===== src/rtl/spi_job_loader.sv =====
// spi_job_loader
//   Register bank behind the SPI slave front-end. Assembles a mining job
//   header from byte writes, hands it to the hash core over a valid/ready
//   handshake, captures the result nonce and exposes status to the host.
//
// Ports
//   clk, reset            : system clock, asynchronous active-low reset
//   reg_num/wr_data/wr_en : register address, write byte, write strobe (level)
//   rd_data               : registered read byte (1 clk latency from reg_num)
//   job_header            : flattened header, byte 0 in bits [7:0]
//   job_valid/job_ready   : job handshake to the core
//   core_abort            : single-cycle abort pulse to the core
//   result_valid/nonce    : result pulse from the core
//   irq                   : high while a result is waiting (DONE)
//
// Address map (A = HEADER_BYTES): 0..A-1 header, A CTRL (wo), A+1 STATUS,
// A+2..A+5 nonce little-endian, everything else reads 0.
module spi_job_loader #(
    parameter int HEADER_BYTES = 80
) (
    input  logic                      clk,
    input  logic                      reset,
    input  logic [6:0]                reg_num,
    input  logic [7:0]                wr_data,
    input  logic                      wr_en,
    output logic [7:0]                rd_data,
    output logic [HEADER_BYTES*8-1:0] job_header,
    output logic                      job_valid,
    input  logic                      job_ready,
    output logic                      core_abort,
    input  logic                      result_valid,
    input  logic [31:0]               result_nonce,
    output logic                      irq
);

    typedef enum logic [1:0] {IDLE, PENDING, RUNNING, DONE} state_e;

    localparam int         AW     = (HEADER_BYTES > 1) ? $clog2(HEADER_BYTES) : 1;
    localparam logic [6:0] A_CTRL = 7'(HEADER_BYTES);
    localparam logic [6:0] A_STAT = A_CTRL + 7'd1;
    localparam logic [6:0] A_N0   = A_CTRL + 7'd2;
    localparam logic [6:0] A_N3   = A_CTRL + 7'd5;

    state_e                         state_q, state_d;
    logic [HEADER_BYTES-1:0][7:0]   header_q, header_d;
    logic [31:0]                    nonce_q, nonce_d;
    logic                           wr_en_q;
    logic                           done_q, done_d;
    logic                           werr_q, werr_d;
    logic                           job_valid_q, job_valid_d;
    logic                           abort_q, abort_d;
    logic                           irq_q, irq_d;
    logic [7:0]                     rd_q, rd_d;

    logic           wr_fire, busy, hdr_sel, ctrl_wr, abort_fire;
    logic [AW-1:0]  hdr_idx;
    logic [1:0]     nidx;

    always_comb begin
        // Rising edge of the level strobe: a held wr_en writes only once.
        wr_fire    = wr_en & ~wr_en_q;
        busy       = (state_q == PENDING) || (state_q == RUNNING);
        hdr_sel    = reg_num < A_CTRL;
        hdr_idx    = reg_num[AW-1:0];
        nidx       = 2'(reg_num - A_N0);
        ctrl_wr    = wr_fire && (reg_num == A_CTRL);
        abort_fire = ctrl_wr && wr_data[1];

        state_d  = state_q;
        header_d = header_q;
        nonce_d  = nonce_q;
        done_d   = done_q;
        werr_d   = werr_q;
        abort_d  = 1'b0;

        // Header is frozen while the core owns the job.
        if (wr_fire && hdr_sel) begin
            if (busy) werr_d = 1'b1;
            else      header_d[hdr_idx] = wr_data;
        end

        if (ctrl_wr) begin
            if (wr_data[1]) begin
                // Only a job actually held by the core needs an abort pulse.
                abort_d = busy;
                state_d = IDLE;
            end else begin
                if (wr_data[2]) begin
                    done_d = 1'b0;
                    werr_d = 1'b0;
                    if (state_q == DONE) state_d = IDLE;
                end
                if (wr_data[0]) begin
                    if (busy) begin
                        werr_d = 1'b1;
                    end else begin
                        done_d  = 1'b0;
                        state_d = PENDING;
                    end
                end
            end
        end

        // Core-side events; a same-cycle abort takes precedence.
        if (!abort_fire) begin
            if (state_q == PENDING && job_ready) state_d = RUNNING;
            if (state_q == RUNNING && result_valid) begin
                nonce_d = result_nonce;
                done_d  = 1'b1;
                state_d = DONE;
            end
        end

        job_valid_d = (state_d == PENDING);
        irq_d       = (state_d == DONE);

        rd_d = 8'h00;
        if (hdr_sel)                             rd_d = header_q[hdr_idx];
        else if (reg_num == A_STAT)              rd_d = {4'h0, job_valid_q, werr_q, done_q, busy};
        else if (reg_num >= A_N0 && reg_num <= A_N3) rd_d = nonce_q[{nidx, 3'b000} +: 8];
    end

    always_ff @(posedge clk or negedge reset) begin
        if (!reset) begin
            state_q     <= IDLE;
            header_q    <= '0;
            nonce_q     <= '0;
            wr_en_q     <= 1'b0;
            done_q      <= 1'b0;
            werr_q      <= 1'b0;
            job_valid_q <= 1'b0;
            abort_q     <= 1'b0;
            irq_q       <= 1'b0;
            rd_q        <= 8'h00;
        end else begin
            state_q     <= state_d;
            header_q    <= header_d;
            nonce_q     <= nonce_d;
            wr_en_q     <= wr_en;
            done_q      <= done_d;
            werr_q      <= werr_d;
            job_valid_q <= job_valid_d;
            abort_q     <= abort_d;
            irq_q       <= irq_d;
            rd_q        <= rd_d;
        end
    end

    assign job_header = header_q;
    assign job_valid  = job_valid_q;
    assign core_abort = abort_q;
    assign irq        = irq_q;
    assign rd_data    = rd_q;

endmodule


===== config.mk =====
export PLATFORM = asap7
export DESIGN_NAME = spi_job_loader
export DESIGN_NICKNAME = d
export VERILOG_FILES = /design/src/rtl/spi_job_loader.sv
export SDC_FILE = /design/constraint.sdc
export NUM_CORES = 1
export LEC_CHECK = 0
export ABC_AREA = 1
export BUFFER_PORTS_ARGS = -buffer_cell BUFx2_ASAP7_75t_R
export CAP_MARGIN = 15
export CORE_MARGIN = 0.75
export CORE_UTILIZATION = 53
export CORNER = TC
export DETAILED_ROUTE_END_ITERATION = 6
export PLACE_DENSITY = 0.79
export SYNTH_ARGS = -nofsm -noshare
export SYNTH_HDL_FRONTEND = slang
export SYNTH_SLANG_ARGS = --single-unit

===== constraint.sdc =====
# times in ps, capacitances in fF
create_clock -name clk -period 295 [get_ports clk]
set_input_delay 14.75 -clock clk [delete_from_list [all_inputs] [get_ports clk]]
set_output_delay 14.75 -clock clk [all_outputs]
set_load 5 [all_outputs]

# After elaboration in Yosys (flattened, before gate mapping)
# Index checks and enable logic that the tools add are counted.
dict set report op_classes {
  n_bitwise 4
  order_cmp 5
  add_sub_neg 1
  n_shift 1
  reduce_logical 10
  eq_ne 7
  mux 33
}
# op n
set op_table {}
lappend op_table {{640-bit bitwise mux} 1}
lappend op_table {{8-bit binary-select mux with 7-bit select} 1}
lappend op_table {{8-bit demux with 7-bit select} 1}
lappend op_table {{8-bit two-way mux} 5}
lappend op_table {{32-bit by 6-bit indexed part select with 8-bit output} 1}
lappend op_table {{2-bit two-way mux} 9}
lappend op_table {{1-bit two-way mux} 16}
lappend op_table {{7-bit == test, second input constant} 2}
lappend op_table {{7-bit by 8-bit less-than comparator with 1-bit output, second input constant} 1}
lappend op_table {{7-bit by 1-bit >= comparator with 1-bit output, second input constant} 1}
lappend op_table {{7-bit >= comparator, second input constant} 1}
lappend op_table {{7-bit <= comparator, second input constant} 1}
lappend op_table {{1-bit logical AND} 7}
lappend op_table {{7-bit less-than comparator, second input constant} 1}
lappend op_table {{2-bit == test, second input constant} 3}
lappend op_table {{2-bit by 1-bit == test with 1-bit output, second input constant} 2}
lappend op_table {{2-bit AND reduction} 2}
lappend op_table {{1-bit NOT} 3}
lappend op_table {{2-bit subtractor, second input constant} 1}
lappend op_table {{1-bit bitwise AND} 1}
lappend op_table {{1-bit logical OR} 1}
dict set report word_totals {
  inputBits 52
  elab_cells 150
  reg_bits 688
  output_inout_bits 651
}

# Depth between registers and ports, before layout
# Gate-level depths: netlist of run 1.
dict set report logic_depth {
  ltp_word 11
  ltp_mapped 11
  ltp_nobuf 9
}

# Worst setup path before layout of run 1
# No wires, ideal clock.
dict set report synth_timing {
  path_kind {flip-flop to flip-flop}
  start {register state_q[0]}
  end {register header_q, in the netlist job_header[589]}
  n_path_buf 1
  setup_time_ps 18.8
  arrival_ps 310.7
  stages_incl_launch_ff 11
  period_less_slack_ps 329.5
  required_ps 276.2
  setup_slack_ps -34.5
  cell_sequence {DFFASRHQNx1 -> INVx1 -> NAND2x1 -> AND2x4 -> INVx3 -> NOR2x2 -> NAND2x2 -> NOR2x2 -> BUFx3 -> NOR2x1 -> AO21x2}
}
dict set report synth_via {
  elab_chain_len 4
  elab_cells_between_ends 5
  cone_classes {eq/ne (2); bitwise (1); reduce/logical (2)}
}
# item line_no
set synth_rtl {}
lappend synth_rtl {{from (decl)} 44} ;# state_e state_q, state_d;
lappend synth_rtl {{from (signal assigned)} 136} ;# state_q <= state_d;
lappend synth_rtl {{2-bit by 1-bit == test with 1-bit output / 2-bit == test (equally long branches)} 62} ;# busy = (state_q == PENDING) || (state_q == RUNNING);
lappend synth_rtl {{1-bit logical OR *} 62}
lappend synth_rtl {{1-bit NOT (no line) *} -}
lappend synth_rtl {{2-bit AND reduction (no line) *} -}
lappend synth_rtl {{to (signal assigned)} 137} ;# header_q <= header_d;
lappend synth_rtl {{to (decl)} 45} ;# logic [HEADER_BYTES-1:0][7:0] header_q, header_d;
# Mark *: on every way between the ends. The rest lies on a longest branch, timed or not.
# A chain may end at the register's enable or synchronous reset.

# Worst setup path after layout of run 1
dict set report layout_timing {
  start {register state_q[0]}
  end {register header_q, in the netlist job_header[604]}
}
# The elaborated chain is that of the path after synthesis.

==> out/qor.csv, run 1 <==
metric,value,unit
cts.sink_count,688,
rr_worst_depth,12,
cts_tree,built,
row_count,124,
synth_seq_cells,688,
wl_m4,3.27,mm
wirelength,18.8,mm
clock_latency,103,ps
yosysTopAreaCellShare,43.4,%
routedLengthm2,5.55,mm
grt_util_all_layers,17.9,%
r2r_start,state_q[0],
crit_path_end_kind,flip-flop,
worst_slack,-47.9,ps
cts_inserted_buffers,39,
yosys.area.top_type,DFFASRHQNx1,
grt_max_degree,80,
worst_pin_slew,203,ps
finalSetupViolCount,641,
slew_headroom,36.6,%
vias,48554,
worstSetupPathType,flip-flop to flip-flop,
finalInstanceArea,758,µm²
placed_cell_area,712,µm²
drt_iter0_drc,1270,
p_seq_share,42.1,%
dpl.cell_count,6207,
drv_slew,0,
synth_cells,4434,
switching_share,34.9,%
regArea,261,µm²
detail_route.wl_per_cell,2.89,µm
rrSetupSlack,-48,ps
initial_core_util,53.4,%
h-tree-depth,2,
violations,negative setup slack,
p_sw,2.27,mW
slowest_stage,DFFASRHQNx1,
combinationalPowerShare,25.6,%
crit_path_max_incr_delay,72,ps
p_per_area,8560,nW/µm²
holdPathStages,5,
fp.dieH,35.2,µm
fin_tns_setup,-18782,ps
worstHoldStart,wr_data[7],
power.internal,4.22,mW
synth.area.top_cells,"DFFASRHQNx1 43%, NOR2x1 13%, AOI21x1 9.1%, OAI21x1 7.3%, NAND2x1 7.1%",
firstDrtPassIters,6,
grt_pass1_vias,42847,
crit_buf_inv,5,
num-fill-cells,5581,
status,"finished, violations left",
cellLeakagePower,684,nW
rsz0062_at_grt,yes,
fp.dieW,35.2,µm
drive_above_1_share,29.0,%
min_period_over_period,116,%
cp_max_fo,8,
cp_top_family,buffers and inverters,
place_congestion,0.605,
grt_pass1_wl,26.7,mm
arrival,419,ps
final_util,67.3,%
period_needed,343,ps
portBuffers,702,
crit_path_frequent_cell,BUFx6f,
cap_violations,0,
synth_cell_type_count,29,
syn_avg_cell_area,0.136,µm²
clock_skew,12.0,ps
hold_violations,0,
layout.cells.non_filler,6528,
io_pins,703,
pre_cts_ws,-49.9,ps
ys_seq_area_share,43.4,%
die_area,1240,µm²
mappedNetlistArea,602,µm²
critPathLaunchType,flip-flop,
ant_nets,0,
worstPathCellList,INVx1 > NAND2x1 > AND2x4 > INVx5 > NOR2x2 > BUFx6f > NAND2x2 > BUFx6f > NOR2x2 > BUFx6f > NOR2x1 > AO21x1,
clock_path_buffers,3,
holdPathEnd,job_header[199],
avgViaCountPerCell,7.44,
hold_class,primary input to flip-flop,
yosysWarnings,1,
startpoint,state_q[0],
root_buffer,BUFx8,
antenna_cells,0,
wl_m3,9.11,mm
rr_endpoint,job_header[604],
gr-total-overflow,0,
syn_to_final_growth,26.1,%
peakVddDrop,0.00528,V
dpl.hpwl,13.7,mm
multi_input_area,297,µm²
power_frac_clock,32.4,%
nets,6242,
path_clk_slew,18,ps
drc,0,
fmax,2920,MHz
worstPathRequired,371,ps
core,1130,µm²
[through the flow]
step / power (mW) / hold WS, ps
global route: 6.61 / 5.20
detailed placement: 4.25 / 22.9
finish: 6.49 / 8.41
CTS: 6.42 / 0.789
floorplan: 3.83 / -6.41
global placement: 4.24 / 22.8
[power groups by stage]
stage	Clock (mW)	Combinational (mW)	Sequential (mW)
after floorplan	0	1.09	2.74
after global placement	0	1.47	2.77
after detailed placement	0	1.48	2.77
after CTS	2.09	1.61	2.72
after global routing	2.17	1.71	2.73
final	2.10	1.66	2.73
[final cells by class]
| class | count | area share, % |
|---|---|---|
| tap | 311 | 1.20 |
| sequential | 688 | 34.4 |
| timing repair buffer | 1311 | 15.3 |
| multi-input combinational | 2785 | 39.1 |
| inverter | 677 | 3.95 |
| tie | 688 | 3.97 |
| clock inverter | 7 | 0.0827 |
| clock buffer | 61 | 2.04 |
[cells in the final DEF, fill, tap and decap left out]
master       instances
AND2x2              57
AND2x4               1
AND3x1               9
AND3x2               2
AND4x1               2
AO21x1             177
AO21x2              30
AOI21x1            470
AOI22x1              8
BUFx10              13
BUFx12f              3
BUFx16f             36
BUFx2              915
BUFx24               2
BUFx3              175
BUFx4                1
BUFx4f               3
BUFx6f             212
BUFx8               12
DFFASRHQNx1        688
INVx1              669
INVx2                2
INVx3                6
INVx4                2
INVx5                3
INVx6                1
INVx8                1
NAND2x1            431
NAND2x2            126
NAND3x1            112
NOR2x1             740
NOR2x2             178
NOR3x1               5
OA21x2              25
OAI21x1            375
OAI22x1             12
OR3x1               25
TIEHIx1            688
[synthesized netlist by cell type (all sizes together)]
cell,count
AND2,58
NAND3,112
NOR3,5
BUF,294
OAI21,375
OA21,25
TIEHI,1
AOI22,8
AND4,2
INV,677
AOI21,470
AO21,207
NOR2,907
DFFASRHQN,688
AND3,11
NAND2,557
OR3,25
OAI22,12
[state kept, by name, summed over array words and instances, names as in the netlist]
name        flops
rd_data         8
done_q          1
nonce_q        32
core_abort      1
state_q         2
irq             1
job_header    640
job_valid       1
wr_en_q         1
werr_q          1
[what timing repair did]
| item | 4_1_cts | 5_1_grt |
|---|---|---|
| gates cloned | 29 | 5 |
| pin swaps | 41 | 44 |
| endpoints found under the hold margin | 1014 | 0 |
| setup buffers | 4 | 9 |
| hold buffers | 206 | 0 |
| gates resized for setup | 158 | 69 |
| endpoints found under the setup margin | 640 | 641 |
[cell families after synthesis]
family          count (synthesis)  share of synthesized area (%)
simple gates                 1677                           26.7
buf+inv                       971                           9.52
compound gates               1097                           20.4
flops                         688                           43.4
other cells                     1                        0.00727
[worst reg2reg max path, stage by stage, from the launching register on]
cell	delay [ps]
DFFASRHQNx1	72
INVx1	20
NAND2x1	13
AND2x4	22
INVx5	11
NOR2x2	25
BUFx6f	34
NAND2x2	16
BUFx6f	28
NOR2x2	18
BUFx6f	27
NOR2x1	14
AO21x1	17
[worst max-delay path by stage]
stage	end	slack, ps	cells after the start
3_5_place_dp	job_header[26]	-50	9
5_1_grt	job_header[602]	-54	12
3_3_place_gp	job_header[26]	-45	9
4_1_cts	job_header[50]	-39	11
2_1_floorplan	job_header[525]	-27	10
6_report	job_header[604]	-48	12
[layer usage]
metal | vias up | part of all wire [%] | track usage (%)
M2 | 26623 | 29 | 40.8
M1 | 16464 | - | -
M7 | - | 0.011 | 0
M5 | 27 | 4.7 | 4.81
M4 | 654 | 17 | 6.48
M6 | 4 | 0.13 | 0
M3 | 4782 | 48 | 36.0
Note: power is estimated with default switching activity, not from simulation.
==> inputs of run 2 (changes only) <==
--- a/config.mk
+++ b/config.mk
@@ -11,7 +11,9 @@
 export CORE_MARGIN = 0.75
 export CORE_UTILIZATION = 53
 export CORNER = TC
+export CTS_CLUSTER_SIZE = 30
 export DETAILED_ROUTE_END_ITERATION = 6
+export GPL_TIMING_DRIVEN = 0
 export PLACE_DENSITY = 0.79
 export SYNTH_ARGS = -nofsm -noshare
 export SYNTH_HDL_FRONTEND = slang
==> out/qor.csv, run 2 (synthesis gave the netlist of run 1 again) <==
metric,value,unit
grt_pass1_vias,43646,
dpl.cell_count,6134,
path_clk_slew,18,ps
crit_buf_inv,4,
grt_max_degree,96,
slew_headroom,15.1,%
dpl.hpwl,14.9,mm
syn_to_final_growth,30.3,%
worst_pin_slew,272,ps
vias,49988,
p_per_area,8350,nW/µm²
wirelength,20.4,mm
ant_nets,0,
cp_top_family,simple AND/OR/NAND/NOR gates,
worstPathRequired,372,ps
drv_slew,0,
fp.dieW,35.2,µm
r2r_start,state_q[0],
rsz0062_at_grt,yes,
fmax,2950,MHz
period_needed,339,ps
critPathLaunchType,flip-flop,
clock_latency,102,ps
status,"finished, violations left",
firstDrtPassIters,5,
drive_above_1_share,34.0,%
cap_violations,0,
largest_reg_flops,640,
grt_pass1_wl,28.3,mm
nets,6353,
hold_violations,0,
grt_util_all_layers,19.4,%
antenna_cells,0,
layout.cells.non_filler,6640,
drc,0,
cp_max_fo,6,
core,1130,µm²
cellLeakagePower,735,nW
clock_path_buffers,3,
portBuffers,694,
cts.sink_count,688,
peakVddDrop,0.00459,V
final_common_cell,BUFx2,
worst_slack,-44.1,ps
io_pins,703,
rr_endpoint,job_header[378],
row_count,124,
fp.dieH,35.2,µm
die_area,1240,µm²
drt_iter0_drc,1143,
h-tree-depth,2,
slowest_stage,DFFASRHQNx1,
hold_class,primary input to async pin,
cts_inserted_buffers,40,
root_buffer,BUFx8,
arrival,416,ps
min_period_over_period,115,%
rr_worst_depth,11,
final_cell_mix,"1066 x BUFx2, 688 x DFFASRHQNx1, 688 x TIEHIx1, 670 x INVx1, 528 x NOR2x1",
violations,negative setup slack,
crit_path_max_incr_delay,72,ps
gr-total-overflow,0,
finalSetupViolCount,728,
detail_route.wl_per_cell,3.08,µm
cts_tree,built,
clock_skew,9.98,ps
initial_core_util,53.4,%
worstSetupPathType,flip-flop to flip-flop,
final_util,69.6,%
crit_path_end_kind,flip-flop,
worstPathCellList,INVx1 > NAND2x1 > AND2x4 > INVx5 > NOR2x2 > AND3x4 > BUFx6f > NAND2x2 > BUFx6f > NOR2x2 > AOI21x1,
avgViaCountPerCell,7.53,
rrSetupSlack,-44,ps
place_congestion,0.622,
## run 2: cell count changes in the layout (fill, tap and decap cells not counted), moves of 34 or more
cell / delta
NOR2x1: -212
BUFx6f: +34
NOR2x2: +202
BUFx3: -91
BUFx2: +151
## run 2: area by class of cell
cell class | instances | area, µm²
timing repair buffer | 1139 | 99.4
multi-input combinational | 2775 | 309
buffer | 292 | 28.6
inverter | 677 | 29.8
clock buffer | 63 | 16.1
fill | 5520 | 342
clock inverter | 7 | 0.875
tie | 688 | 30.1
sequential | 688 | 261
tap | 311 | 9.07
## run 2: worst register-to-register path: cells and delay by family (launching register included)
family / cells / stage delay (ps)
AND/OR/NAND/NOR: 6 / 127
buffers and inverters: 4 / 97
flip-flops: 1 / 72
AO/OA/AOI/OAI: 1 / 17
## run 2: worst max-delay path by stage
| stage | startpoint | end | slack, ps | cells after the start |
|---|---|---|---|---|
| 2_1_floorplan | state_q[0] | job_header[525] | -27 | 10 |
| 3_3_place_gp | reset | job_header[109] | -1071 | 1 |
| 3_5_place_dp | state_q[0] | job_header[485] | -76 | 9 |
| 4_1_cts | state_q[0] | job_header[375] | -30 | 11 |
| 5_1_grt | state_q[0] | job_header[378] | -49 | 11 |
| 6_report | state_q[0] | job_header[378] | -44 | 11 |
## run 2: timing repair
item                       in CTS  in global routing
setup endpoints to repair     640                687
hold endpoints to repair      332                  0
setup buffers                 152                 24
hold buffers                  188                  0
gates resized for setup       369                251
pin swaps                       6                 11
cloned                         70                  5
## run 2: power by group
| group | switching, mW | internal (mW) |
|---|---|---|
| registers | 0.201 | 2.53 |
| clock network | 1.03 | 1.15 |
| logic | 1.09 | 0.551 |
## run 2: stage by stage
| step | TNS (ps) | power, mW | hold WS (ps) | instance area, µm² | worst slack [ps] |
|---|---|---|---|---|---|
| 2_1_floorplan | -12117 | 3.83 | -6.41 | 635 | -26.7 |
| 6_report | -21677 | 6.55 | 4.85 | 784 | -44.1 |
| 3_3_place_gp | -721858 | 4.30 | 22.9 | 695 | -1071 |
| 4_1_cts | -12984 | 6.44 | 0.247 | 768 | -30.3 |
| 3_5_place_dp | -40908 | 4.25 | 23.1 | 698 | -76.0 |
| 5_1_grt | -22550 | 6.65 | 5.02 | 784 | -49.0 |
## run 2: layer usage
metal / GRT usage, % / routed length, µm / vias to the layer above
M7: 0 / 0 / -
M6: 0.0918 / 18 / 2
M5: 5.95 / 1040 / 18
M4: 8.41 / 3710 / 762
M3: 39.3 / 9940 / 5279
M2: 41.6 / 5740 / 27250
M1: - / - / 16677
